This design was run with modified .lib files in place of the original ASAP7 PDK's. Gate delays, capacitances and power were changed (see the excerpt below), so these are not the results of the original ASAP7. The PDK's .lef, .gds and wire RC files are unchanged.

[config.mk]
export PLATFORM = asap7
export DESIGN_NAME = peridot_scif_host
export DESIGN_NICKNAME = d
export VERILOG_FILES = /design/src/rtl/peridot_scif_pkg.sv /design/src/rtl/peridot_scif_host_rxfifo.sv /design/src/rtl/peridot_scif_host.sv
export SDC_FILE = /design/constraint.sdc
export NUM_CORES = 1
export LEC_CHECK = 0
export BUFFER_PORTS_ARGS = -buffer_cell BUFx4_ASAP7_75t_R
export CAP_MARGIN = 20
export CORE_ASPECT_RATIO = 0.75
export CORE_MARGIN = 1
export CORE_UTILIZATION = 40
export CORNER = TC
export DETAILED_ROUTE_END_ITERATION = 7
export SYNTH_ARGS = -nofsm -noshare
export SYNTH_HDL_FRONTEND = slang
export SYNTH_HIERARCHICAL = 1
export SYNTH_MINIMUM_KEEP_SIZE = 0
export SYNTH_SLANG_ARGS = --single-unit
export TC_NLDM_LIB_FILES = /design/modified/asap7sc7p5t_AO_RVT_TT_nldm_211120.lib /design/modified/asap7sc7p5t_INVBUF_RVT_TT_nldm_220122.lib /design/modified/asap7sc7p5t_OA_RVT_TT_nldm_211120.lib /design/modified/asap7sc7p5t_SIMPLE_RVT_TT_nldm_211120.lib /design/modified/asap7sc7p5t_SEQ_RVT_TT_nldm_220123.lib
[constraint.sdc]
# times in ps, capacitances in fF
create_clock -name clk -period 560 [get_ports clk]
set_clock_uncertainty 15 [all_clocks]
set_input_delay 56 -clock clk [delete_from_list [all_inputs] [get_ports clk]]
set_output_delay 56 -clock clk [all_outputs]
set_load 5 [all_outputs]
[src/rtl/peridot_scif_pkg.sv]
// Shared types and frame constants for the PERIDOT SCIF host.
package peridot_scif_pkg;

  typedef enum logic [1:0] {
    TX_IDLE  = 2'd0,
    TX_START = 2'd1,
    TX_DATA  = 2'd2,
    TX_STOP  = 2'd3
  } tx_state_t;

  typedef enum logic {
    RX_HUNT = 1'b0,
    RX_DATA = 1'b1
  } rx_state_t;

  localparam logic       SCIF_START_BIT = 1'b0;
  localparam logic       SCIF_IDLE_BIT  = 1'b1;
  localparam int         SCIF_DATA_BITS = 8;
  localparam logic [2:0] SCIF_LAST_BIT  = 3'(SCIF_DATA_BITS - 1);

endpackage

[src/rtl/peridot_scif_host_rxfifo.sv]
// Two-entry receive FIFO; the second slot absorbs the frame the target may
// already have launched before it observes scif_rxr_n rising.
module peridot_scif_host_rxfifo (
  input  logic       clk,
  input  logic       reset,
  input  logic       push,
  input  logic [7:0] push_data,
  input  logic       pop,
  output logic [7:0] head,
  output logic [1:0] count
);

  logic [7:0] mem [2];
  logic       wr_ptr;
  logic       rd_ptr;
  logic       do_pop;
  logic       do_push;

  assign do_pop  = pop & (count != 2'd0);
  // A push into a full FIFO is dropped unless a pop frees the slot this cycle.
  assign do_push = push & ((count != 2'd2) | do_pop);
  assign head    = mem[rd_ptr];

  always_ff @(posedge clk) begin
    if (reset) begin
      mem[0] <= 8'h00;
      mem[1] <= 8'h00;
      wr_ptr <= 1'b0;
      rd_ptr <= 1'b0;
      count  <= 2'd0;
    end else begin
      if (do_push) begin
        mem[wr_ptr] <= push_data;
        wr_ptr      <= ~wr_ptr;
      end
      if (do_pop) begin
        rd_ptr <= ~rd_ptr;
      end
      case ({do_push, do_pop})
        2'b10:   count <= count + 2'd1;
        2'b01:   count <= count - 2'd1;
        default: count <= count;
      endcase
    end
  end

endmodule

[src/rtl/peridot_scif_host.sv]
// SCIF initiator: sclk divider, TX/RX framers and the receive FIFO.
//   state    | meaning
//   TX_IDLE  | txd=1, wait for a held byte and target ready
//   TX_START | start bit on txd, holding register moved to shifter
//   TX_DATA  | data bits 0..7, LSB first
//   TX_STOP  | one stop bit, then back to idle
//   RX_HUNT  | waiting for a sampled start bit
//   RX_DATA  | shifting in 8 data bits
module peridot_scif_host
  import peridot_scif_pkg::*;
#(
  parameter int CLKDIV = 4
) (
  input  logic       clk,
  input  logic       reset,
  output logic       in_ready,
  input  logic       in_valid,
  input  logic [7:0] in_data,
  input  logic       out_ready,
  output logic       out_valid,
  output logic [7:0] out_data,
  output logic       scif_sclk,
  output logic       scif_txd,
  input  logic       scif_txr_n,
  input  logic       scif_rxd,
  output logic       scif_rxr_n
);

  localparam int               DIV_W    = (CLKDIV > 2) ? $clog2(CLKDIV) : 1;
  localparam logic [DIV_W-1:0] DIV_LAST = DIV_W'(CLKDIV - 1);

  logic [DIV_W-1:0] div;
  logic             wrap;
  logic             rise;
  logic             fall;

  logic txr_q;
  logic rxd_q;
  logic txr_s;

  tx_state_t  tx_state;
  tx_state_t  tx_next;
  logic       tx_full;
  logic [7:0] tx_hold;
  logic [7:0] tx_sr;
  logic [2:0] tx_bit;
  logic       tx_load;
  logic       tx_shift;
  logic       txd_d;

  rx_state_t  rx_state;
  rx_state_t  rx_next;
  logic [7:0] rx_sr;
  logic [2:0] rx_bit;
  logic       rx_shift;
  logic       rx_push;
  logic [7:0] rx_byte;
  logic [1:0] fifo_count;

  // rise/fall mark the clk cycle whose closing edge moves scif_sclk, so
  // sampling and txd updates land exactly on the sclk transitions.
  assign wrap = (div == DIV_LAST);
  assign rise = wrap & ~scif_sclk;
  assign fall = wrap & scif_sclk;

  always_ff @(posedge clk) begin
    if (reset) begin
      div       <= '0;
      scif_sclk <= 1'b0;
    end else if (wrap) begin
      div       <= '0;
      scif_sclk <= ~scif_sclk;
    end else begin
      div <= div + DIV_W'(1);
    end
  end

  always_ff @(posedge clk) begin
    if (reset) begin
      txr_q <= 1'b1;
      rxd_q <= 1'b1;
      txr_s <= 1'b1;
    end else begin
      txr_q <= scif_txr_n;
      rxd_q <= scif_rxd;
      if (rise) begin
        txr_s <= txr_q;
      end
    end
  end

  assign in_ready = ~tx_full;

  always_ff @(posedge clk) begin
    if (reset) begin
      tx_state <= TX_IDLE;
    end else begin
      tx_state <= tx_next;
    end
  end

  always_comb begin
    tx_next = tx_state;
    case (tx_state)
      TX_IDLE:  if (fall && tx_full && !txr_s)           tx_next = TX_START;
      TX_START: if (fall)                                tx_next = TX_DATA;
      TX_DATA:  if (fall && (tx_bit == SCIF_LAST_BIT))   tx_next = TX_STOP;
      TX_STOP:  if (fall)                                tx_next = TX_IDLE;
      default:                                           tx_next = TX_IDLE;
    endcase
  end

  always_comb begin
    tx_load  = 1'b0;
    tx_shift = 1'b0;
    txd_d    = scif_txd;
    if (fall) begin
      case (tx_next)
        TX_START: begin
          txd_d   = SCIF_START_BIT;
          tx_load = 1'b1;
        end
        TX_DATA: begin
          txd_d    = tx_sr[0];
          tx_shift = 1'b1;
        end
        default: txd_d = SCIF_IDLE_BIT;
      endcase
    end
  end

  always_ff @(posedge clk) begin
    if (reset) begin
      scif_txd <= SCIF_IDLE_BIT;
      tx_full  <= 1'b0;
      tx_hold  <= 8'h00;
      tx_sr    <= 8'h00;
      tx_bit   <= 3'd0;
    end else begin
      scif_txd <= txd_d;
      if (tx_load) begin
        tx_sr   <= tx_hold;
        tx_full <= 1'b0;
        tx_bit  <= 3'd0;
      end else if (in_valid && in_ready) begin
        tx_hold <= in_data;
        tx_full <= 1'b1;
      end
      if (tx_shift) begin
        tx_sr <= {1'b0, tx_sr[7:1]};
        // The START->DATA shift puts bit 0 on the line, so the count stays 0.
        if (tx_state == TX_DATA) begin
          tx_bit <= tx_bit + 3'd1;
        end
      end
    end
  end

  always_ff @(posedge clk) begin
    if (reset) begin
      rx_state <= RX_HUNT;
    end else begin
      rx_state <= rx_next;
    end
  end

  always_comb begin
    rx_next = rx_state;
    case (rx_state)
      RX_HUNT: if (rise && (rxd_q == SCIF_START_BIT))   rx_next = RX_DATA;
      RX_DATA: if (rise && (rx_bit == SCIF_LAST_BIT))   rx_next = RX_HUNT;
      default:                                          rx_next = RX_HUNT;
    endcase
  end

  always_comb begin
    rx_shift = rise & (rx_state == RX_DATA);
    rx_push  = rx_shift & (rx_bit == SCIF_LAST_BIT);
    rx_byte  = {rxd_q, rx_sr[7:1]};
  end

  always_ff @(posedge clk) begin
    if (reset) begin
      rx_sr  <= 8'h00;
      rx_bit <= 3'd0;
    end else if (rx_shift) begin
      rx_sr  <= rx_byte;
      rx_bit <= rx_bit + 3'd1;
    end else if (rx_state == RX_HUNT) begin
      rx_bit <= 3'd0;
    end
  end

  peridot_scif_host_rxfifo u_rxfifo (
    .clk       (clk),
    .reset     (reset),
    .push      (rx_push),
    .push_data (rx_byte),
    .pop       (out_ready),
    .head      (out_data),
    .count     (fifo_count)
  );

  assign out_valid = (fifo_count != 2'd0);

  always_ff @(posedge clk) begin
    if (reset) begin
      scif_rxr_n <= 1'b1;
    end else begin
      scif_rxr_n <= (fifo_count != 2'd0);
    end
  end

endmodule
[asap7_excerpts/config.mk]
# From asap7/config.mk (excerpt)
# The design's config.mk overrides what is set with ?=.
export DONT_USE_CELLS          = *x1p*_ASAP7* *xp*_ASAP7*
export DONT_USE_CELLS          += SDF* ICG*
export IO_PLACER_H             ?= M4
export IO_PLACER_V             ?= M5
export MIN_ROUTING_LAYER       ?= M2
export MIN_CLK_ROUTING_LAYER   ?= M4
export MAX_ROUTING_LAYER       ?= M7
[asap7_excerpts/tech.lef]
# From asap7/lef/asap7_tech_1x_201209.lef (excerpt)
LAYER M2
  TYPE ROUTING ;
  DIRECTION HORIZONTAL ;
  WIDTH 0.018 ;
  PITCH 0.045 0.036 ;
END M2
LAYER M3
  TYPE ROUTING ;
  DIRECTION VERTICAL ;
  PITCH 0.036 ;
  WIDTH 0.018 ;
END M3
LAYER M4
  TYPE ROUTING ;
  DIRECTION HORIZONTAL ;
  PITCH 0.048 ;
  WIDTH 0.024 ;
END M4
LAYER M5
  TYPE ROUTING ;
  DIRECTION VERTICAL ;
  PITCH 0.048 ;
  WIDTH 0.024 ;
END M5
LAYER M6
  TYPE ROUTING ;
  DIRECTION HORIZONTAL ;
  PITCH 0.064 ;
  WIDTH 0.032 ;
END M6
LAYER M7
  TYPE ROUTING ;
  DIRECTION VERTICAL ;
  PITCH 0.064 ;
  WIDTH 0.032 ;
  TYPE ROUTING ;
  DIRECTION VERTICAL ;
END M7
# From asap7/lef/asap7sc7p5t_28_R_1x_220121a.lef (excerpt)
SITE asap7sc7p5t
  CLASS CORE ;
  SIZE 0.054 BY 0.270 ;
END asap7sc7p5t
[asap7_excerpts/setRC.tcl]
# From asap7/setRC.tcl (excerpt)
# Resistance in kohm and capacitance in fF, per um of wire. Final timing uses extracted values instead.
set_layer_rc -layer M2 -resistance 4.62311E-02 -capacitance 1.84542E-01
set_layer_rc -layer M3 -resistance 3.63251E-02 -capacitance 1.53955E-01
set_layer_rc -layer M4 -resistance 2.03083E-02 -capacitance 1.89434E-01
set_layer_rc -layer M5 -resistance 1.93005E-02 -capacitance 1.71593E-01
set_layer_rc -layer M6 -resistance 1.18619E-02 -capacitance 1.76146E-01
set_layer_rc -layer M7 -resistance 1.25311E-02 -capacitance 1.47030E-01
set_wire_rc -signal -resistance 3.23151E-02 -capacitance 1.73323E-01
set_wire_rc -clock -resistance 5.13971E-02 -capacitance 1.44549E-01
[asap7_excerpts/modified/cells.lib]
/* Modified .lib (not the original ASAP7 values) */
/* Excerpt of the modified library that the flow read. Cells: for some kinds of gate, the type with
   the most instances after synthesis (run 1). It also covers part of the worst setup path after
   layout (run 1). Delay tables are given for some arcs of that path, cut to the rows and columns
   near its slews and loads. Of an arc's conditions, only those that set its delay on the path are
   kept. The other tables are samples, cut to their first index points. Units and nominal
   conditions, the same in each file, are given once. Everything else is left out. */
/* /design/modified/asap7sc7p5t_AO_RVT_TT_nldm_211120.lib (modified) */
library (asap7sc7p5t_AO_RVT_TT_nldm_211120) {
  delay_model : table_lookup;
  capacitive_load_unit (1,ff);
  leakage_power_unit : "1pW";
  time_unit : "1ps";
  voltage_unit : "1V";
  nom_voltage : 0.7;
  lu_table_template (delay_template_7x7_x1) {
    variable_1 : input_net_transition;
    variable_2 : total_output_net_capacitance;
  }
  cell (AO21x1_ASAP7_75t_R) {
    area : 0.08748;
    leakage_power () {
      value : 304.546;
    }
    pin (Y) {
      direction : output;
      function : "(A1 * A2) + (B)";
      max_capacitance : 46.08;
      timing () {
        related_pin : "A1";
        timing_sense : positive_unate;
        timing_type : combinational;
        cell_fall (delay_template_7x7_x1) {
          index_1 ("40, 80");
          index_2 ("0.72, 1.44");
          values ( \
            "29.022, 32.0611", \
            "36.3026, 39.4705" \
          );
        }
      }
    }
    pin (A1) {
      direction : input;
      capacitance : 0.67279;
    }
    pin (A2) {
      direction : input;
      capacitance : 0.689724;
    }
    pin (B) {
      direction : input;
      capacitance : 0.690592;
    }
  }
}
/* /design/modified/asap7sc7p5t_INVBUF_RVT_TT_nldm_220122.lib (modified) */
library (asap7sc7p5t_INVBUF_RVT_TT_nldm_211120) {
  lu_table_template (delay_template_7x7_x1) {
    variable_1 : input_net_transition;
    variable_2 : total_output_net_capacitance;
  }
  cell (BUFx2_ASAP7_75t_R) {
    area : 0.0729;
    leakage_power () {
      value : 177.354;
    }
    pin (Y) {
      direction : output;
      function : "A";
      max_capacitance : 92.16;
      timing () {
        related_pin : "A";
        timing_sense : positive_unate;
        timing_type : combinational;
        cell_rise (delay_template_7x7_x1) {
          index_1 ("5, 10, 20");
          index_2 ("1.44, 2.88, 5.76");
          values ( \
            "17.8247, 21.3145, 27.6032", \
            "19.6957, 23.1122, 29.5161", \
            "23.096, 26.5356, 32.7965" \
          );
        }
      }
    }
    pin (A) {
      direction : input;
      capacitance : 0.710591;
    }
  }
  cell (INVx1_ASAP7_75t_R) {
    area : 0.04374;
    leakage_power () {
      value : 69.0644;
    }
    pin (Y) {
      direction : output;
      function : "!A";
      max_capacitance : 46.08;
      timing () {
        related_pin : "A";
        timing_sense : negative_unate;
        timing_type : combinational;
        cell_rise (delay_template_7x7_x1) {
          index_1 ("20, 40");
          index_2 ("1.44, 2.88, 5.76, 11.52");
          values ( \
            "17.8643, 24.7626, 37.9753, 64.3989", \
            "24.2174, 33.0362, 46.7554, 73.1402" \
          );
        }
      }
    }
    pin (A) {
      direction : input;
      capacitance : 0.663323;
    }
  }
}
/* /design/modified/asap7sc7p5t_OA_RVT_TT_nldm_211120.lib (modified) */
library (asap7sc7p5t_OA_RVT_TT_nldm_211120) {
  lu_table_template (delay_template_7x7_x1) {
    variable_1 : input_net_transition;
    variable_2 : total_output_net_capacitance;
  }
  power_lut_template (power_template_7x7_x1) {
    variable_1 : input_transition_time;
    variable_2 : total_output_net_capacitance;
  }
  cell (OA211x2_ASAP7_75t_R) {
    area : 0.11664;
    leakage_power () {
      value : 423.051;
    }
    pin (Y) {
      direction : output;
      function : "(A1 * B * C) + (A2 * B * C)";
      max_capacitance : 92.16;
      timing () {
        related_pin : "C";
        timing_sense : positive_unate;
        timing_type : combinational;
        when : "(A1 * !A2 * B)";
        cell_rise (delay_template_7x7_x1) {
          index_1 ("40, 80");
          index_2 ("11.52, 23.04");
          values ( \
            "41.9969, 59.1351", \
            "46.0364, 63.239" \
          );
        }
      }
      internal_power () {
        related_pin : "C";
        when : "(!A1 * A2 * B)";
        rise_power (power_template_7x7_x1) {
          index_1 ("5, 10, 20");
          index_2 ("1.44, 2.88, 5.76");
          values ( \
            "0.302869, 0.312817, 0.325528", \
            "0.299696, 0.309869, 0.323453", \
            "0.297437, 0.306829, 0.319596" \
          );
        }
      }
    }
    pin (A1) {
      direction : input;
      capacitance : 0.458806;
    }
    pin (A2) {
      direction : input;
      capacitance : 0.485894;
    }
    pin (B) {
      direction : input;
      capacitance : 0.370183;
    }
    pin (C) {
      direction : input;
      capacitance : 0.380187;
    }
  }
}
/* /design/modified/asap7sc7p5t_SIMPLE_RVT_TT_nldm_211120.lib (modified) */
library (asap7sc7p5t_SIMPLE_RVT_TT_nldm_211120) {
  lu_table_template (delay_template_7x7_x1) {
    variable_1 : input_net_transition;
    variable_2 : total_output_net_capacitance;
  }
  power_lut_template (power_template_7x7_x1) {
    variable_1 : input_transition_time;
    variable_2 : total_output_net_capacitance;
  }
  cell (AND3x1_ASAP7_75t_R) {
    area : 0.08748;
    leakage_power () {
      value : 171.292;
    }
    pin (Y) {
      direction : output;
      function : "(A * B * C)";
      max_capacitance : 46.08;
      timing () {
        related_pin : "A";
        timing_sense : positive_unate;
        timing_type : combinational;
        cell_rise (delay_template_7x7_x1) {
          index_1 ("5, 10");
          index_2 ("0.72, 1.44");
          values ( \
            "18.3987, 21.5759", \
            "19.4872, 22.7041" \
          );
        }
      }
    }
    pin (A) {
      direction : input;
      capacitance : 0.595653;
    }
    pin (B) {
      direction : input;
      capacitance : 0.558545;
    }
    pin (C) {
      direction : input;
      capacitance : 0.557813;
    }
  }
  cell (NAND2x1_ASAP7_75t_R) {
    area : 0.08748;
    leakage_power () {
      value : 247.248;
    }
    pin (Y) {
      direction : output;
      function : "(!A) + (!B)";
      max_capacitance : 46.08;
      timing () {
        related_pin : "B";
        timing_sense : negative_unate;
        timing_type : combinational;
        cell_fall (delay_template_7x7_x1) {
          index_1 ("40, 80");
          index_2 ("5.76, 11.52");
          values ( \
            "31.117, 46.8682", \
            "40.8985, 59.6677" \
          );
        }
      }
      internal_power () {
        related_pin : "B";
        rise_power (power_template_7x7_x1) {
          index_1 ("5, 10");
          index_2 ("0.72, 1.44");
          values ( \
            "0.226857, 0.235881", \
            "0.217932, 0.225003" \
          );
        }
      }
    }
    pin (A) {
      direction : input;
      capacitance : 1.21793;
    }
    pin (B) {
      direction : input;
      capacitance : 1.21811;
    }
  }
  cell (NOR2x1_ASAP7_75t_R) {
    area : 0.08748;
    leakage_power () {
      value : 224.852;
    }
    pin (Y) {
      direction : output;
      function : "(!A * !B)";
      max_capacitance : 46.08;
      timing () {
        related_pin : "A";
        timing_sense : negative_unate;
        timing_type : combinational;
        cell_rise (delay_template_7x7_x1) {
          index_1 ("5, 10, 20");
          index_2 ("0.72, 1.44, 2.88");
          values ( \
            "7.02708, 9.15136, 13.3362", \
            "8.16553, 10.3066, 14.5132", \
            "9.97305, 12.3555, 16.5847" \
          );
        }
      }
    }
    pin (A) {
      direction : input;
      capacitance : 1.24169;
    }
    pin (B) {
      direction : input;
      capacitance : 1.2613;
    }
  }
  cell (OR4x1_ASAP7_75t_R) {
    area : 0.10206;
    leakage_power () {
      value : 232.726;
    }
    pin (Y) {
      direction : output;
      function : "(A) + (B) + (C) + (D)";
      max_capacitance : 46.08;
      timing () {
        related_pin : "D";
        timing_sense : positive_unate;
        timing_type : combinational;
        cell_fall (delay_template_7x7_x1) {
          index_1 ("10, 20, 40");
          index_2 ("0.72, 1.44");
          values ( \
            "41.4531, 45.9171", \
            "43.5039, 47.9909", \
            "47.2573, 51.7312" \
          );
        }
      }
    }
    pin (A) {
      direction : input;
      capacitance : 0.804836;
    }
    pin (B) {
      direction : input;
      capacitance : 0.745004;
    }
    pin (C) {
      direction : input;
      capacitance : 0.739499;
    }
    pin (D) {
      direction : input;
      capacitance : 0.765763;
    }
  }
  cell (XOR2x2_ASAP7_75t_R) {
    area : 0.16038;
    leakage_power () {
      value : 547.986;
    }
    pin (Y) {
      direction : output;
      function : "(A * !B) + (!A * B)";
      max_capacitance : 92.16;
      timing () {
        related_pin : "A";
        timing_sense : positive_unate;
        timing_type : combinational;
        when : "!B";
        cell_rise (delay_template_7x7_x1) {
          index_1 ("5, 10, 20");
          index_2 ("1.44, 2.88, 5.76");
          values ( \
            "25.3091, 29.6014, 36.9577", \
            "26.6344, 30.9238, 38.28", \
            "29.092, 33.3613, 40.6919" \
          );
        }
      }
    }
    pin (A) {
      direction : input;
      capacitance : 1.01292;
    }
    pin (B) {
      direction : input;
      capacitance : 1.06923;
    }
  }
}
/* /design/modified/asap7sc7p5t_SEQ_RVT_TT_nldm_220123.lib (modified) */
library (asap7sc7p5t_SEQ_RVT_TT_nldm_220123) {
  lu_table_template (delay_template_7x7) {
    variable_1 : input_net_transition;
    variable_2 : total_output_net_capacitance;
  }
  power_lut_template (passive_power_template_7x1) {
    variable_1 : input_transition_time;
  }
  cell (DFFHQNx1_ASAP7_75t_R) {
    area : 0.2916;
    leakage_power () {
      value : 397.445;
    }
    pin (QN) {
      direction : output;
      function : "IQN";
      max_capacitance : 46.08;
      timing () {
        related_pin : "CLK";
        timing_sense : non_unate;
        timing_type : rising_edge;
        cell_rise (delay_template_7x7) {
          index_1 ("20, 40");
          index_2 ("5.76, 11.52");
          values ( \
            "102.951, 134.149", \
            "110.085, 141.301" \
          );
        }
      }
    }
    pin (CLK) {
      direction : input;
      capacitance : 0.669378;
      internal_power () {
        when : "(!D * !QN)";
        fall_power (passive_power_template_7x1) {
          index_1 ("5, 10");
          values ( \
            "0.636959, 0.63315" \
          );
        }
      }
    }
    pin (D) {
      direction : input;
      capacitance : 0.787939;
    }
    ff (IQN,IQNN) {
      clocked_on : "CLK";
      next_state : "!D";
    }
  }
}
# results with the modified .lib
; Yosys cells after proc, flatten, opt, wreduce, memory -nomap -nowiden
; Memory sizes are Yosys's and may differ from the RTL's. A register that Yosys moved wholly into a read port is not among the register bits.
; Index checks and enable logic that the tools add are counted.
[word_totals]
ramBits = 16
memories = 1
word_cells = 98
regBits = 46
[mem_list]
columns = memory, depth, width, rd, rd_clocked_by_memory_dff, write_ports, line
row1 = u_rxfifo.mem, 2, 8, 1, 1, 2, peridot_scif_host_rxfifo.sv:13  ; logic [7:0] mem [2];
[op_classes]
n_bitwise = 14
addsub = 5
reduce_logical = 16
muxes = 31
eq_ne = 12
[op_table]
columns = op, n
row1 = $mux W1, 15
row2 = $mux W3, 5
row3 = $mux W7, 2
row4 = $eq A2 B2 Y1 const B, 5
row5 = $mux W2, 4
row6 = $mux W8, 1
row7 = $pmux W2 S4, 1
row8 = $reduce_or A8 Y1, 1
row9 = $not A1 Y1, 7
row10 = $add A3 B1 Y3 const B, 2
row11 = $and A1 B1 Y1, 6
row12 = $eq A2 B1 Y1 const B, 3
row13 = $eq A3 B3 Y1 const B, 2
row14 = $logic_and A1 B1 Y1, 6
row15 = $reduce_bool A2 Y1, 3
row16 = $reduce_or A2 Y1, 3
row17 = $add A2 B1 Y2 const B, 2
row18 = $pmux W1 S2, 2
row19 = $pmux W2 S2, 1
row20 = $logic_not A2 Y1, 1
row21 = $ne A2 B1 Y1 const B, 1
row22 = $ne A2 B2 Y1 const B, 1
row23 = $reduce_and A2 Y1, 1
row24 = $sub A2 B1 Y2 const B, 1
row25 = other kinds (2), 2

; Longest topological paths before layout
; Gate-level depths: netlist (run 1).
[depth]
depth_word = 12
depth_mapped = 10
depth_no_buf = 8

; By module
; The synthesis (run 1) kept the hierarchy.
[by_module_without_submodules]
columns = mod, n_inst, cells_per_inst, area_each_um2, seq_area_each_um2
row1 = peridot_scif_host, 1, 216, 28.591, 11.956
row2 = peridot_scif_host_rxfifo, 1, 117, 14.434, 6.124

; Worst setup path before layout (run 1)
; No wires, ideal clock.
[synth_timing]
path_kind = reg2reg
start = register scif_sclk
end = memory u_rxfifo.mem[1][6]
t_arrival_ps = 379.6
path_buffers = 3
setup_ps = 26.2
setup_slack_ps = 139.3
period_less_slack_ps = 420.7
path_stages_with_launch = 11
path_cell_list = DFFHQNx1 BUFx6f INVx2 OR4x1 OR4x1 INVx1 OA211x2 BUFx6f BUFx6f AND3x1 AO21x2
[synth_lines]
columns = element, line
row1 = start: declaration, peridot_scif_host.sv:22  ; output logic scif_sclk,
row2 = start signal: assignment, peridot_scif_host.sv:72  ; scif_sclk <= ~scif_sclk;
row3 = end: declaration, peridot_scif_host_rxfifo.sv:13

; Cells and area after synthesis (run 1), for the excerpt's cell types
[synth_cells_by_type]
columns = cell, n, total_area_um2
row1 = DFFHQNx1, 62, 18.079
row2 = INVx1, 44, 1.925
row3 = BUFx2, 32, 2.333
row4 = NAND2x1, 31, 2.712
row5 = NOR2x1, 29, 2.537
row6 = OA211x2, 28, 3.266
row7 = AND3x1, 12, 1.050
row8 = AO21x1, 12, 1.050
row9 = XOR2x2, 5, 0.802
row10 = OR4x1, 5, 0.510
row11 = types not in the excerpt (23), 73, 8.763
row12 = all cells, 333, 43.026

; Slew, load and delay along the final worst setup path (run 1)
; Extracted parasitics: loads include the wires, and delays are computed at the effective capacitance, not at the whole load.
[layout_path_start]
path_kind = reg2reg
launch_clock_arrival_ps = 70.0
[layout_arcs]
columns = cell, pins, edge_in_out, input_wire_delay_ps, input_transition_ps, load_fF, cell_delay_ps, t_out_ps
row1 = DFFHQNx1, CLK->QN, rise->rise, 0.0, 25.8, 8.26, 118.1, 188.2
row2 = INVx2, A->Y, rise->fall, 1.0, 112.0, 4.55, 37.6, 226.7
row3 = OR4x1, B->Y, fall->fall, 0.3, 47.4, 1.69, 53.6, 280.6
row4 = OR4x1, D->Y, fall->fall, 0.1, 25.1, 1.25, 47.7, 328.5
row5 = INVx1, A->Y, fall->rise, 0.1, 20.1, 5.29, 35.6, 364.1
row6 = OA211x2, C->Y, rise->rise, 0.3, 60.1, 13.18, 45.3, 409.7
row7 = NAND2x1, B->Y, rise->fall, 3.1, 51.4, 6.24, 35.0, 447.9
row8 = AO21x1, A1->Y, fall->fall, 0.8, 48.0, 1.14, 32.2, 480.8
[layout_path_end]
t_arrival_ps = 481.0
required_time_ps = 609.7
setup_slack_ps = 128.8

# results with the modified .lib
==> qor.yml, run 1 <==
clocking:
  cts_inserted_buffers: 9
  clk_latency_ps: 71
  path_clk_slew_ps: 27
  cts.path.max_buffers: 2
  postCtsSetupRepairBufs: 0
  numClockSinks: 62
  cts-resized-gates: 0
  tritoncts: "done"
  cts-root-buf: "BUFx4"
  htree_levels: 3
cells_and_area:
  antenna_cells: 0
  layout-drive-gt1-share: 0.363
  layout_common_cells: "DFFHQNx1, INVx1, BUFx4, NAND2x1, NOR2x1"
  num-fill-cells: 513
  final_common_cell: "DFFHQNx1"
  area_growth_pct: 9.08
  final_nets: 359
  multi_input_area_um2: 19.8
  final_area_um2: 46.9
  fin_util: 0.455
  seq_area_um2: 18.1
  final_cells: 414
drt:
  wirelength_um: 689
  wl_m4_um: 69
  drcViolationCount: 0
  drt_iter0_drc: 75
  m2_length_um: 301
  ant_nets: 0
  routed-wl-m3_um: 304
  avgViaCountPerCell: 6.64
  wl_per_cell_um: 1.66
  vias: 2748
  drt-pass1-iter-count: 3
  top_layer: "M5"
yosys:
  synth_cell_types: 33
  ys_warn_count: 33
  synth.net_count: 347
  synth_flop_cell: "DFFHQNx1"
  synth_area_per_cell_um2: 0.129
  synth.area.top_cells: "DFFHQNx1, OA211x2, NAND2x1"
  yosysTopAreaCellShare: 0.420
  yosys.area.top_type: "DFFHQNx1"
  synth-seq-cells: 62
  ys_seq_area_frac: 0.420
  synthArstFlopShare: 0
  syn-instance-count: 333
  syn_area_um2: 43.0
min_path:
  min_path_type: "primary input to flop"
  whs_endpoint: "tx_hold[6]$_SDFFE_PP0P_"
  hold_depth: 3
  min_from: "in_data[6]"
floorplan:
  rows: 32
  num_io_pins: 27
  core_um2: 103
  die_h_um: 11.0
  start_util: 0.417
  die_width_um: 14.0
  die_area_um2: 153
place:
  dp_hpwl_um: 464
  place_ws_ps: 136
  gp_congestion: 0.506
  numPortBuffers: 26
  placed_area_um2: 44.6
  dpl.cell_count: 387
power:
  ir_drop_mv: 1.54
  power.total_mw: 0.286
  p_per_area_mw_per_mm2: 6080
  leakagePower_nw: 88.3
sta:
  setup_violations: 0
  drv_slew: 0
  worst_slack_ps: 129
  slew_headroom: 0.365
  max_freq_mhz: 2320
  fin_setup_tns_ps: 0
  finalHoldViolCount: 0
  whs_ps: 11.4
  period_share: 0.770
  tightest_slew_ps: 203
  min_period_ps: 431
  grt_setup_unrepaired: "no"
global_routing:
  grt_pass1_wl_mm: 1.16
  grt_overflow: 0
  grt_max_degree: 38
  track_usage: 0.0590
  first_global_vias: 2564
setup_path:
  cp_top_family: "simple AND/OR/NAND/NOR gates"
  crit_fanout: 18
  cp.required_ps: 610
  rr_startpoint: "scif_sclk$_SDFFE_PP0P_"
  cp_slowest_cell: "DFFHQNx1"
  crit_path_cell_trace: "INVx2, OR4x1, OR4x1, INVx1, OA211x2, NAND2x1, AO21x1"
  path_class: "flop to flop"
  rr_endpoint: "u_rxfifo/mem[1][1]$_SDFFCE_PN0P_"
  r2r_slack_ps: 129
  path_common_cell: "OR4x1"
  critPathLaunchType: "flop"
  critPathBufInv: 2
  reg2reg_depth: 7
  crit_path_max_incr_delay_ps: 118
  worstPathArrival_ps: 481
  critPathCaptureType: "flop"
outcome:
  outcome: "complete, no violations"
job:
  cap_violations: 0
[synthesized netlist by cell type, types with 2 or more instances]
cell type,instances
OR3x1,4
OR2x2,4
INVx1,44
OA21x2,11
DFFHQNx1,62
AO32x1,8
AND4x1,2
OR5x1,2
BUFx6f,5
AND3x1,12
OAI21x1,4
NOR3x1,2
OR4x2,2
OR4x1,5
NAND2x1,31
AOI211x1,2
XOR2x2,5
NOR2x1,29
BUFx2,32
AO21x1,12
OA211x2,28
AND2x2,7
AO221x2,7
INVx2,3
AO31x2,2
[cell type report]
| cell class | count | area share |
|---|---|---|
| sequential | 62 | 0.385 |
| clock buffer | 12 | 0.0270 |
| multi-input combinational | 187 | 0.422 |
| inverter | 47 | 0.0447 |
| tap | 64 | 0.0398 |
| clock inverter | 4 | 0.00621 |
| timing repair buffer | 38 | 0.0755 |
[worst max-delay path by stage]
stage | from | end | slack, ps | cells after the start
5_1_grt | scif_sclk$_SDFFE_PP0P_ | u_rxfifo/mem[1][1]$_SDFFCE_PN0P_ | 115 | 7
6_report | scif_sclk$_SDFFE_PP0P_ | u_rxfifo/mem[1][1]$_SDFFCE_PN0P_ | 129 | 7
4_1_cts | scif_sclk$_SDFFE_PP0P_ | u_rxfifo/mem[1][6]$_SDFFCE_PN0P_ | 131 | 7
2_1_floorplan | scif_sclk$_SDFFE_PP0P_ | u_rxfifo/mem[1][6]$_SDFFCE_PN0P_ | 139 | 10
3_3_place_gp | scif_sclk$_SDFFE_PP0P_ | u_rxfifo/mem[1][6]$_SDFFCE_PN0P_ | 143 | 7
3_5_place_dp | scif_sclk$_SDFFE_PP0P_ | u_rxfifo/count[1]$_SDFFE_PP0P_ | 136 | 8
[kinds of logic (layout without fill, tap and decap cells)]
family	after synthesis	after routing	share of synthesized area
XOR/XNOR	6	6	0.0224
AO/OA/AOI/OAI	78	78	0.218
AND/OR/NAND/NOR	103	103	0.220
buffers and inverters	84	101	0.120
flip-flops	62	62	0.420
[power breakdown]
group	total, mW	internal (mW)	switching [mW]
clock	0.115	0.0523	0.0625
sequential	0.151	0.147	0.00354
combinational	0.0196	0.0109	0.00867
[timing repair]
item	CTS	global route
endpoints found under the hold margin	11	0
hold buffers	11	0
setup endpoints to repair	0	0
[flip-flops by register name, indices dropped and copies added (netlist names), named ones only]
register,cells
div,2
rx_bit,3
rx_sr,7
rx_state,1
rxd_q,1
scif_rxr_n,1
scif_sclk,1
scif_txd,1
tx_bit,3
tx_full,1
tx_hold,8
tx_sr,8
tx_state,2
txr_q,1
txr_s,1
u_rxfifo/count,2
u_rxfifo/mem,16
u_rxfifo/rd_ptr,1
u_rxfifo/wr_ptr,1
[tightest hold or removal path: cells and delay by family]
family / cells / cell delay [ps]
compound gates: 1 / 23
buf+inv: 2 / 40
[metal layers]
layer  up-vias  track usage
M1        1134            -
M2        1467        0.139
M3         129        0.100
M4          18       0.0370
M5           0       0.0155
M6           0            0
M7           -            0
Note: power is estimated with default switching activity, not from simulation.
==> inputs of run 2 (changes only) <==
==> constraint.sdc (replaced) <==
# times in ps, capacitances in fF
create_clock -name clk -period 350 [get_ports clk]
set_clock_uncertainty 15 [all_clocks]
set_input_delay 35 -clock clk [delete_from_list [all_inputs] [get_ports clk]]
set_output_delay 35 -clock clk [all_outputs]
set_load 5 [all_outputs]
# results with the modified .lib
==> run 2 against run 1 <==
Sequential power is 58% higher. Worst setup slack got worse by 120 ps. Global-route usage rose by 0.060 points. Largest cell class unchanged. Total power is 70% higher. Sequential cell count unchanged.
==> qor.yml, run 2 (synthesized netlist as in run 1, its figures left out) <==
power:
  p_per_area_mw_per_mm2: 9820  # was 6080 mW/mm²
  power.total_mw: 0.484  # was 0.286 mW
  ir_drop_mv: 2.93  # was 1.54 mV
  leakagePower_nw: 93.5  # was 88.3 nW
setup_path:
  crit_fanout: 18  # unchanged
  rr_endpoint: "u_rxfifo/mem[1][3]$_SDFFCE_PN0P_"  # was u_rxfifo/mem[1][1]$_SDFFCE_PN0P_
  path_class: "flop to flop"  # unchanged
  crit_path_max_incr_delay_ps: 71  # was 118 ps
  rr_startpoint: "scif_sclk$_SDFFE_PP0P_"  # unchanged
  cp_slowest_cell: "DFFHQNx1"  # unchanged
  critPathLaunchType: "flop"  # unchanged
  critPathBufInv: 3  # was 2
  reg2reg_depth: 8  # was 7
  crit_path_cell_trace: "BUFx3, INVx8, OR4x2, OR4x1, INVx2, OA211x2, NAND2x2, AO21x1"  # was INVx2, OR4x1, OR4x1, INVx1, OA211x2, NAND2x1, AO21x1
  critPathCaptureType: "flop"  # unchanged
  r2r_slack_ps: 8  # was 129 ps
  cp.required_ps: 399  # was 610 ps
  worstPathArrival_ps: 392  # was 481 ps
  cp_top_family: "simple AND/OR/NAND/NOR gates"  # unchanged
cells_and_area:
  final_nets: 384  # was 359
  final_common_cell: "DFFHQNx1"  # unchanged
  reg_top3: "u_rxfifo/mem x16, tx_hold x8, tx_sr x8"  # unchanged
  layout-drive-gt1-share: 0.411  # was 0.363
  largest_reg_flops: 16  # unchanged
  antenna_cells: 0  # unchanged
  fin_util: 0.478  # was 0.455
  layout_common_cells: "DFFHQNx1, INVx1, BUFx4, NAND2x1, NOR2x1"  # unchanged
  area_growth_pct: 14.6  # was 9.08%
  regMostFlops: "u_rxfifo/mem"  # unchanged
place:
  numPortBuffers: 26  # unchanged
  dp_hpwl_um: 476  # was 464 µm
  gp_congestion: 0.514  # was 0.506
sta:
  tightest_slew_ps: 159  # was 203 ps
  slew_headroom: 0.504  # was 0.365
  setup_violations: 0  # unchanged
  max_freq_mhz: 2920  # was 2320 MHz
  finalHoldViolCount: 0  # unchanged
  whs_ps: 10.1  # was 11.4 ps
  drv_slew: 0  # unchanged
  min_period_ps: 342  # was 431 ps
  grt_setup_unrepaired: "no"  # unchanged
  period_share: 0.978  # was 0.770
job:
  cap_violations: 0  # unchanged
clocking:
  path_clk_slew_ps: 27  # about the same
  numClockSinks: 62  # unchanged
  htree_levels: 3  # unchanged
  cts-root-buf: "BUFx4"  # unchanged
  cts.path.max_buffers: 2  # unchanged
  cts_inserted_buffers: 9  # unchanged
  tritoncts: "done"  # unchanged
  clk_latency_ps: 69  # was 71 ps
drt:
  drcViolationCount: 0  # unchanged
  drt_iter0_drc: 94  # was 75
  ant_nets: 0  # unchanged
  wl_per_cell_um: 1.60  # was 1.66 µm
  drt-pass1-iter-count: 4  # was 3
  avgViaCountPerCell: 6.37  # was 6.64
  vias: 2795  # was 2748
  wirelength_um: 702  # was 689 µm
floorplan:
  die_width_um: 14.0  # unchanged
  core_um2: 103  # unchanged
  start_util: 0.417  # unchanged
  num_io_pins: 27  # unchanged
  die_area_um2: 153  # unchanged
  die_h_um: 11.0  # unchanged
  rows: 32  # unchanged
global_routing:
  first_global_vias: 2701  # was 2564
  grt_max_degree: 26  # was 38
  track_usage: 0.0596  # was 0.0590
  grt_pass1_wl_mm: 1.19  # was 1.16 mm
  grt_overflow: 0  # unchanged
min_path:
  whs_endpoint: "tx_hold[0]$_SDFFE_PP0P_"  # was tx_hold[6]$_SDFFE_PP0P_
  min_from: "in_data[0]"  # was in_data[6]
  min_path_type: "primary input to flop"  # unchanged
  hold_depth: 4  # was 3
outcome:
  outcome: "complete, no violations"  # unchanged
[run 2: worst reg2reg max path: stages (launching register included)]
cell and delay [ps]:
DFFHQNx1 71, BUFx3 29, INVx8 9, OR4x2 47, OR4x1 50, INVx2 17, OA211x2 42, NAND2x2 28
AO21x1 29
[run 2: power breakdown]
group          switching (mW)  internal, mW  leakage, nW
Sequential            0.00347         0.236         23.6
Clock                  0.0986         0.107         2.88
Combinational          0.0176        0.0220         67.0
[run 2: layout make-up]
class                   instances  area [µm²]
fillers                       528        53.8
multi-input cells             187        19.9
flip-flops and latches         62        18.1
repair buffers                 63        5.54
inverters                      47        2.20
well taps                      64        1.87
clock buffers                  11        1.47
clock inverters                 5       0.306
[run 2: how the worst max path moves through the flow]
stage | from | endpoint | cells past startpoint
finish | scif_sclk$_SDFFE_PP0P_ | u_rxfifo/mem[1][3]$_SDFFCE_PN0P_ | 8
detailed placement | scif_sclk$_SDFFE_PP0P_ | u_rxfifo/mem[1][6]$_SDFFCE_PN0P_ | 8
global route | scif_sclk$_SDFFE_PP0P_ | u_rxfifo/mem[1][7]$_SDFFCE_PN0P_ | 8
CTS | scif_sclk$_SDFFE_PP0P_ | u_rxfifo/mem[1][3]$_SDFFCE_PN0P_ | 8
global placement | scif_sclk$_SDFFE_PP0P_ | u_rxfifo/mem[1][6]$_SDFFCE_PN0P_ | 8
floorplan | scif_sclk$_SDFFE_PP0P_ | u_rxfifo/mem[1][6]$_SDFFCE_PN0P_ | 10
[run 2: metrics by stage]
| stage | worst slack (ps) | area (µm²) | setup TNS, ps | std cells |
|---|---|---|---|---|
| after floorplan | -41.4 | 43.1 | -486 | 333 |
| after CTS | 7.64 | 49.3 | 0 | 439 |
| after detailed placement | 0.664 | 45.7 | 0 | 399 |
| final | 7.75 | 49.3 | 0 | 439 |
| after global placement | 4.64 | 45.7 | 0 | 399 |
| after global routing | 0.804 | 49.3 | 0 | 439 |
[run 2: what timing repair did]
action | CTS | global route
setup endpoints to repair | 8 | 5
pin swaps | 0 | 1
hold endpoints to repair | 23 | 0
setup buffers | 0 | 0
hold buffers | 24 | 0
resized for setup | 1 | 0
[run 2: layer usage]
metal,GRT usage,wire length [µm],part of all wire
M6,0,0,0
M7,0,0,0
M4,0.0305,52,0.074
M5,0.0147,14,0.020
M2,0.146,330,0.47
M3,0.102,304,0.43
==> inputs of run 3 (changes only) <==
--- a/config.mk
+++ b/config.mk
@@ -5,6 +5,7 @@
 export SDC_FILE = /design/constraint.sdc
 export NUM_CORES = 1
 export LEC_CHECK = 0
+export ABC_AREA = 1
 export BUFFER_PORTS_ARGS = -buffer_cell BUFx4_ASAP7_75t_R
 export CAP_MARGIN = 20
 export CORE_ASPECT_RATIO = 0.75
# results with the modified .lib
==> run 3 against run 2 <==
Sequential cell count unchanged. Sequential share of layout area down 1.3 points. Critical path depth unchanged. Register-to-register slack better by 10 ps. Largest power group unchanged. First-iteration DRC count down 66%. Wire length down 5.4%. Global-route usage down 0.31 points. Total power up 1.0%. Core utilization up 0.10 points. Clock power up 2%.
==> qor.yml, run 3 <==
clocking:
  numClockSinks: 62  # unchanged
  tritoncts: "done"  # unchanged
  cts-resized-gates: 0  # was 1
  postCtsSetupRepairBufs: 0  # unchanged
  ctsHoldBuffers: 27  # was 24
  cts-root-buf: "BUFx4"  # unchanged
  cts_inserted_buffers: 9  # unchanged
  clk_latency_ps: 69  # about the same
  cts.path.max_buffers: 2  # unchanged
  htree_levels: 3  # unchanged
  path_clk_slew_ps: 27  # about the same
yosys:
  synth-seq-cells: 62  # unchanged
  synth_flop_cell: "DFFHQNx1"  # unchanged
  synthArstFlopShare: 0  # unchanged
  synth.area.top_cells: "DFFHQNx1, OAI21x1, OA21x2"  # was DFFHQNx1, OA211x2, NAND2x1
  synth.net_count: 354  # was 347
  ys_seq_area_frac: 0.416  # was 0.420
  yosys.area.top_type: "DFFHQNx1"  # unchanged
  synth_area_per_cell_um2: 0.128  # was 0.129 µm²
  syn_area_um2: 43.4  # was 43.0 µm²
  yosysMostFrequentCell: "DFFHQNx1"  # unchanged
  synth_commonest_cells: "DFFHQNx1, INVx1, OAI21x1"  # was DFFHQNx1, INVx1, BUFx2
  syn-instance-count: 340  # was 333
  yosysTopAreaCellShare: 0.416  # was 0.420
  synth_cell_types: 27  # was 33
  ys_warn_count: 33  # unchanged
cells_and_area:
  seq_area_um2: 18.1  # unchanged
  num-fill-cells: 536  # was 528
  reg_top3: "u_rxfifo/mem x16, tx_hold x8, tx_sr x8"  # unchanged
  layout-drive-gt1-share: 0.375  # was 0.411
  final_cells: 466  # was 439
  largest_reg_flops: 16  # unchanged
  antenna_cells: 0  # unchanged
  final_common_cell: "DFFHQNx1"  # unchanged
  regMostFlops: "u_rxfifo/mem"  # unchanged
  fin_util: 0.479  # was 0.478
  final_nets: 409  # was 384
  layout_common_cells: "DFFHQNx1, INVx1, BUFx4, OAI21x1, NOR2x1"  # was DFFHQNx1, INVx1, BUFx4, NAND2x1, NOR2x1
  area_growth_pct: 17.9  # was 14.6%
  multi_input_area_um2: 20.8  # was 19.9 µm²
setup_path:
  cp-startpoint: "div[0]$_SDFF_PP0_"  # was scif_sclk$_SDFFE_PP0P_
  cp.required_ps: 387  # was 399 ps
  rr_endpoint: "u_rxfifo/mem[0][6]$_SDFFCE_PN0P_"  # was u_rxfifo/mem[1][3]$_SDFFCE_PN0P_
  critPathCaptureType: "flop"  # unchanged
  worstPathArrival_ps: 369  # was 392 ps
  reg2reg_depth: 8  # unchanged
  r2r_slack_ps: 18  # was 8 ps
  rr_startpoint: "div[0]$_SDFF_PP0_"  # was scif_sclk$_SDFFE_PP0P_
  critPathCapture: "u_rxfifo/mem[0][6]$_SDFFCE_PN0P_"  # was u_rxfifo/mem[1][3]$_SDFFCE_PN0P_
  crit_fanout: 9  # was 18
  critPathLaunchType: "flop"  # unchanged
  path_class: "flop to flop"  # unchanged
drt:
  wirelength_um: 664  # was 702 µm
  drcViolationCount: 0  # unchanged
  ant_nets: 0  # unchanged
  wl_per_cell_um: 1.42  # was 1.60 µm
  vias: 2776  # was 2795
  drt_iter0_drc: 32  # was 94
  avgViaCountPerCell: 5.96  # was 6.37
  drt-pass1-iter-count: 2  # was 4
sta:
  fin_setup_tns_ps: 0  # unchanged
  max_freq_mhz: 3010  # was 2920 MHz
  tightest_slew_ps: 154  # was 159 ps
  period_share: 0.949  # was 0.978
  slew_headroom: 0.519  # was 0.504
  drv_slew: 0  # unchanged
  finalHoldViolCount: 0  # unchanged
  setup_violations: 0  # unchanged
  min_period_ps: 332  # was 342 ps
  whs_ps: 5.16  # was 10.1 ps
  grt_setup_unrepaired: "no"  # unchanged
floorplan:
  die_area_um2: 155  # was 153 µm²
  start_util: 0.407  # was 0.417
  num_io_pins: 27  # unchanged
  rows: 33  # was 32
  die_width_um: 14.0  # about the same
  core_um2: 107  # was 103 µm²
  die_h_um: 11.0  # about the same
power:
  power.total_mw: 0.489  # was 0.484 mW
  p_per_area_mw_per_mm2: 9550  # was 9820 mW/mm²
  leakagePower_nw: 97.0  # was 93.5 nW
  ir_drop_mv: 2.90  # was 2.93 mV
global_routing:
  first_global_vias: 2568  # was 2701
  m4_usage: 0.0245  # was 0.0305
  grt_max_degree: 21  # was 26
  m2_usage: 0.146  # about the same
  m3_usage: 0.0877  # was 0.102
  grt_overflow: 0  # unchanged
  grt_pass1_wl_mm: 1.13  # was 1.19 mm
  track_usage: 0.0565  # was 0.0596
  top_usage_layer: "M2"  # unchanged
place:
  dp_hpwl_um: 495  # was 476 µm
  numPortBuffers: 26  # unchanged
  dpl.cell_count: 422  # was 399
  gp_congestion: 0.511  # was 0.514
min_path:
  min_from: "reset"  # was in_data[0]
  min_path_type: "primary input to flop"  # unchanged
job:
  cap_violations: 0  # unchanged
outcome:
  outcome: "complete, no violations"  # unchanged
[run 3: cell count changes in the layout (fill, tap and decap cells not counted), sizes merged, moves of 8 or more]
cell   before  now
AND2        7   15
AO32        8    0
AOI21       1   11
INV        52   69
NAND2      31   18
OA21       11   27
OA211      28   10
OAI21       4   33
OAI22       0    8
[run 3: per-stage QoR]
stage / worst slack [ps] / instance area (µm²)
after floorplan: 6.18 / 43.4
after global placement: 22.5 / 47.3
after detailed placement: 19.0 / 47.3
after CTS: 17.2 / 51.1
after global routing: 5.56 / 51.2
final: 17.8 / 51.2
[run 3: logic make-up after synthesis]
group,after synthesis,share of synthesized area
buf+inv,83,0.105
flops,62,0.416
simple gates,94,0.219
compound gates,101,0.259
[run 3: per-layer routing]
layer / part of all wire / routed length [µm]
M2: 0.50 / 335
M3: 0.41 / 269
M4: 0.056 / 37
M5: 0.033 / 22
M6: 0 / 0
M7: 0 / 0
[run 3: cell type report]
class | instances | share of cell area
clock buffers | 12 | 0.0310
flip-flops and latches | 62 | 0.353
inverters | 65 | 0.0618
multi-input cells | 195 | 0.406
well taps | 66 | 0.0376
clock inverters | 4 | 0.00484
repair buffers | 62 | 0.105
[run 3: worst min-delay path by stage]
stage,end,slack [ps],depth (start not counted)
final,flop,5,4
after floorplan,rxd_q$_SDFF_PP1_,20,2
after CTS,flop,0.4,4
after global placement,rxd_q$_SDFF_PP1_,45,3
after detailed placement,txr_q$_SDFF_PP1_,46,3
after global routing,flop,2,4
[run 3: where the power goes]
part	total (mW)	leakage, nW	internal (mW)	switching, mW
clock	0.209	2.99	0.112	0.0977
combinational	0.0385	70.4	0.0212	0.0173
sequential	0.241	23.6	0.237	0.00461
[run 3: worst max-delay path, cell delays in order (launching register included)]
cell,delay [ps]
DFFHQNx1,111
NOR2x2,24
AND3x1,33
INVx3,13
NOR2x1,17
INVx1,35
NOR2x2,23
NAND3x2,24
OAI21x1,14
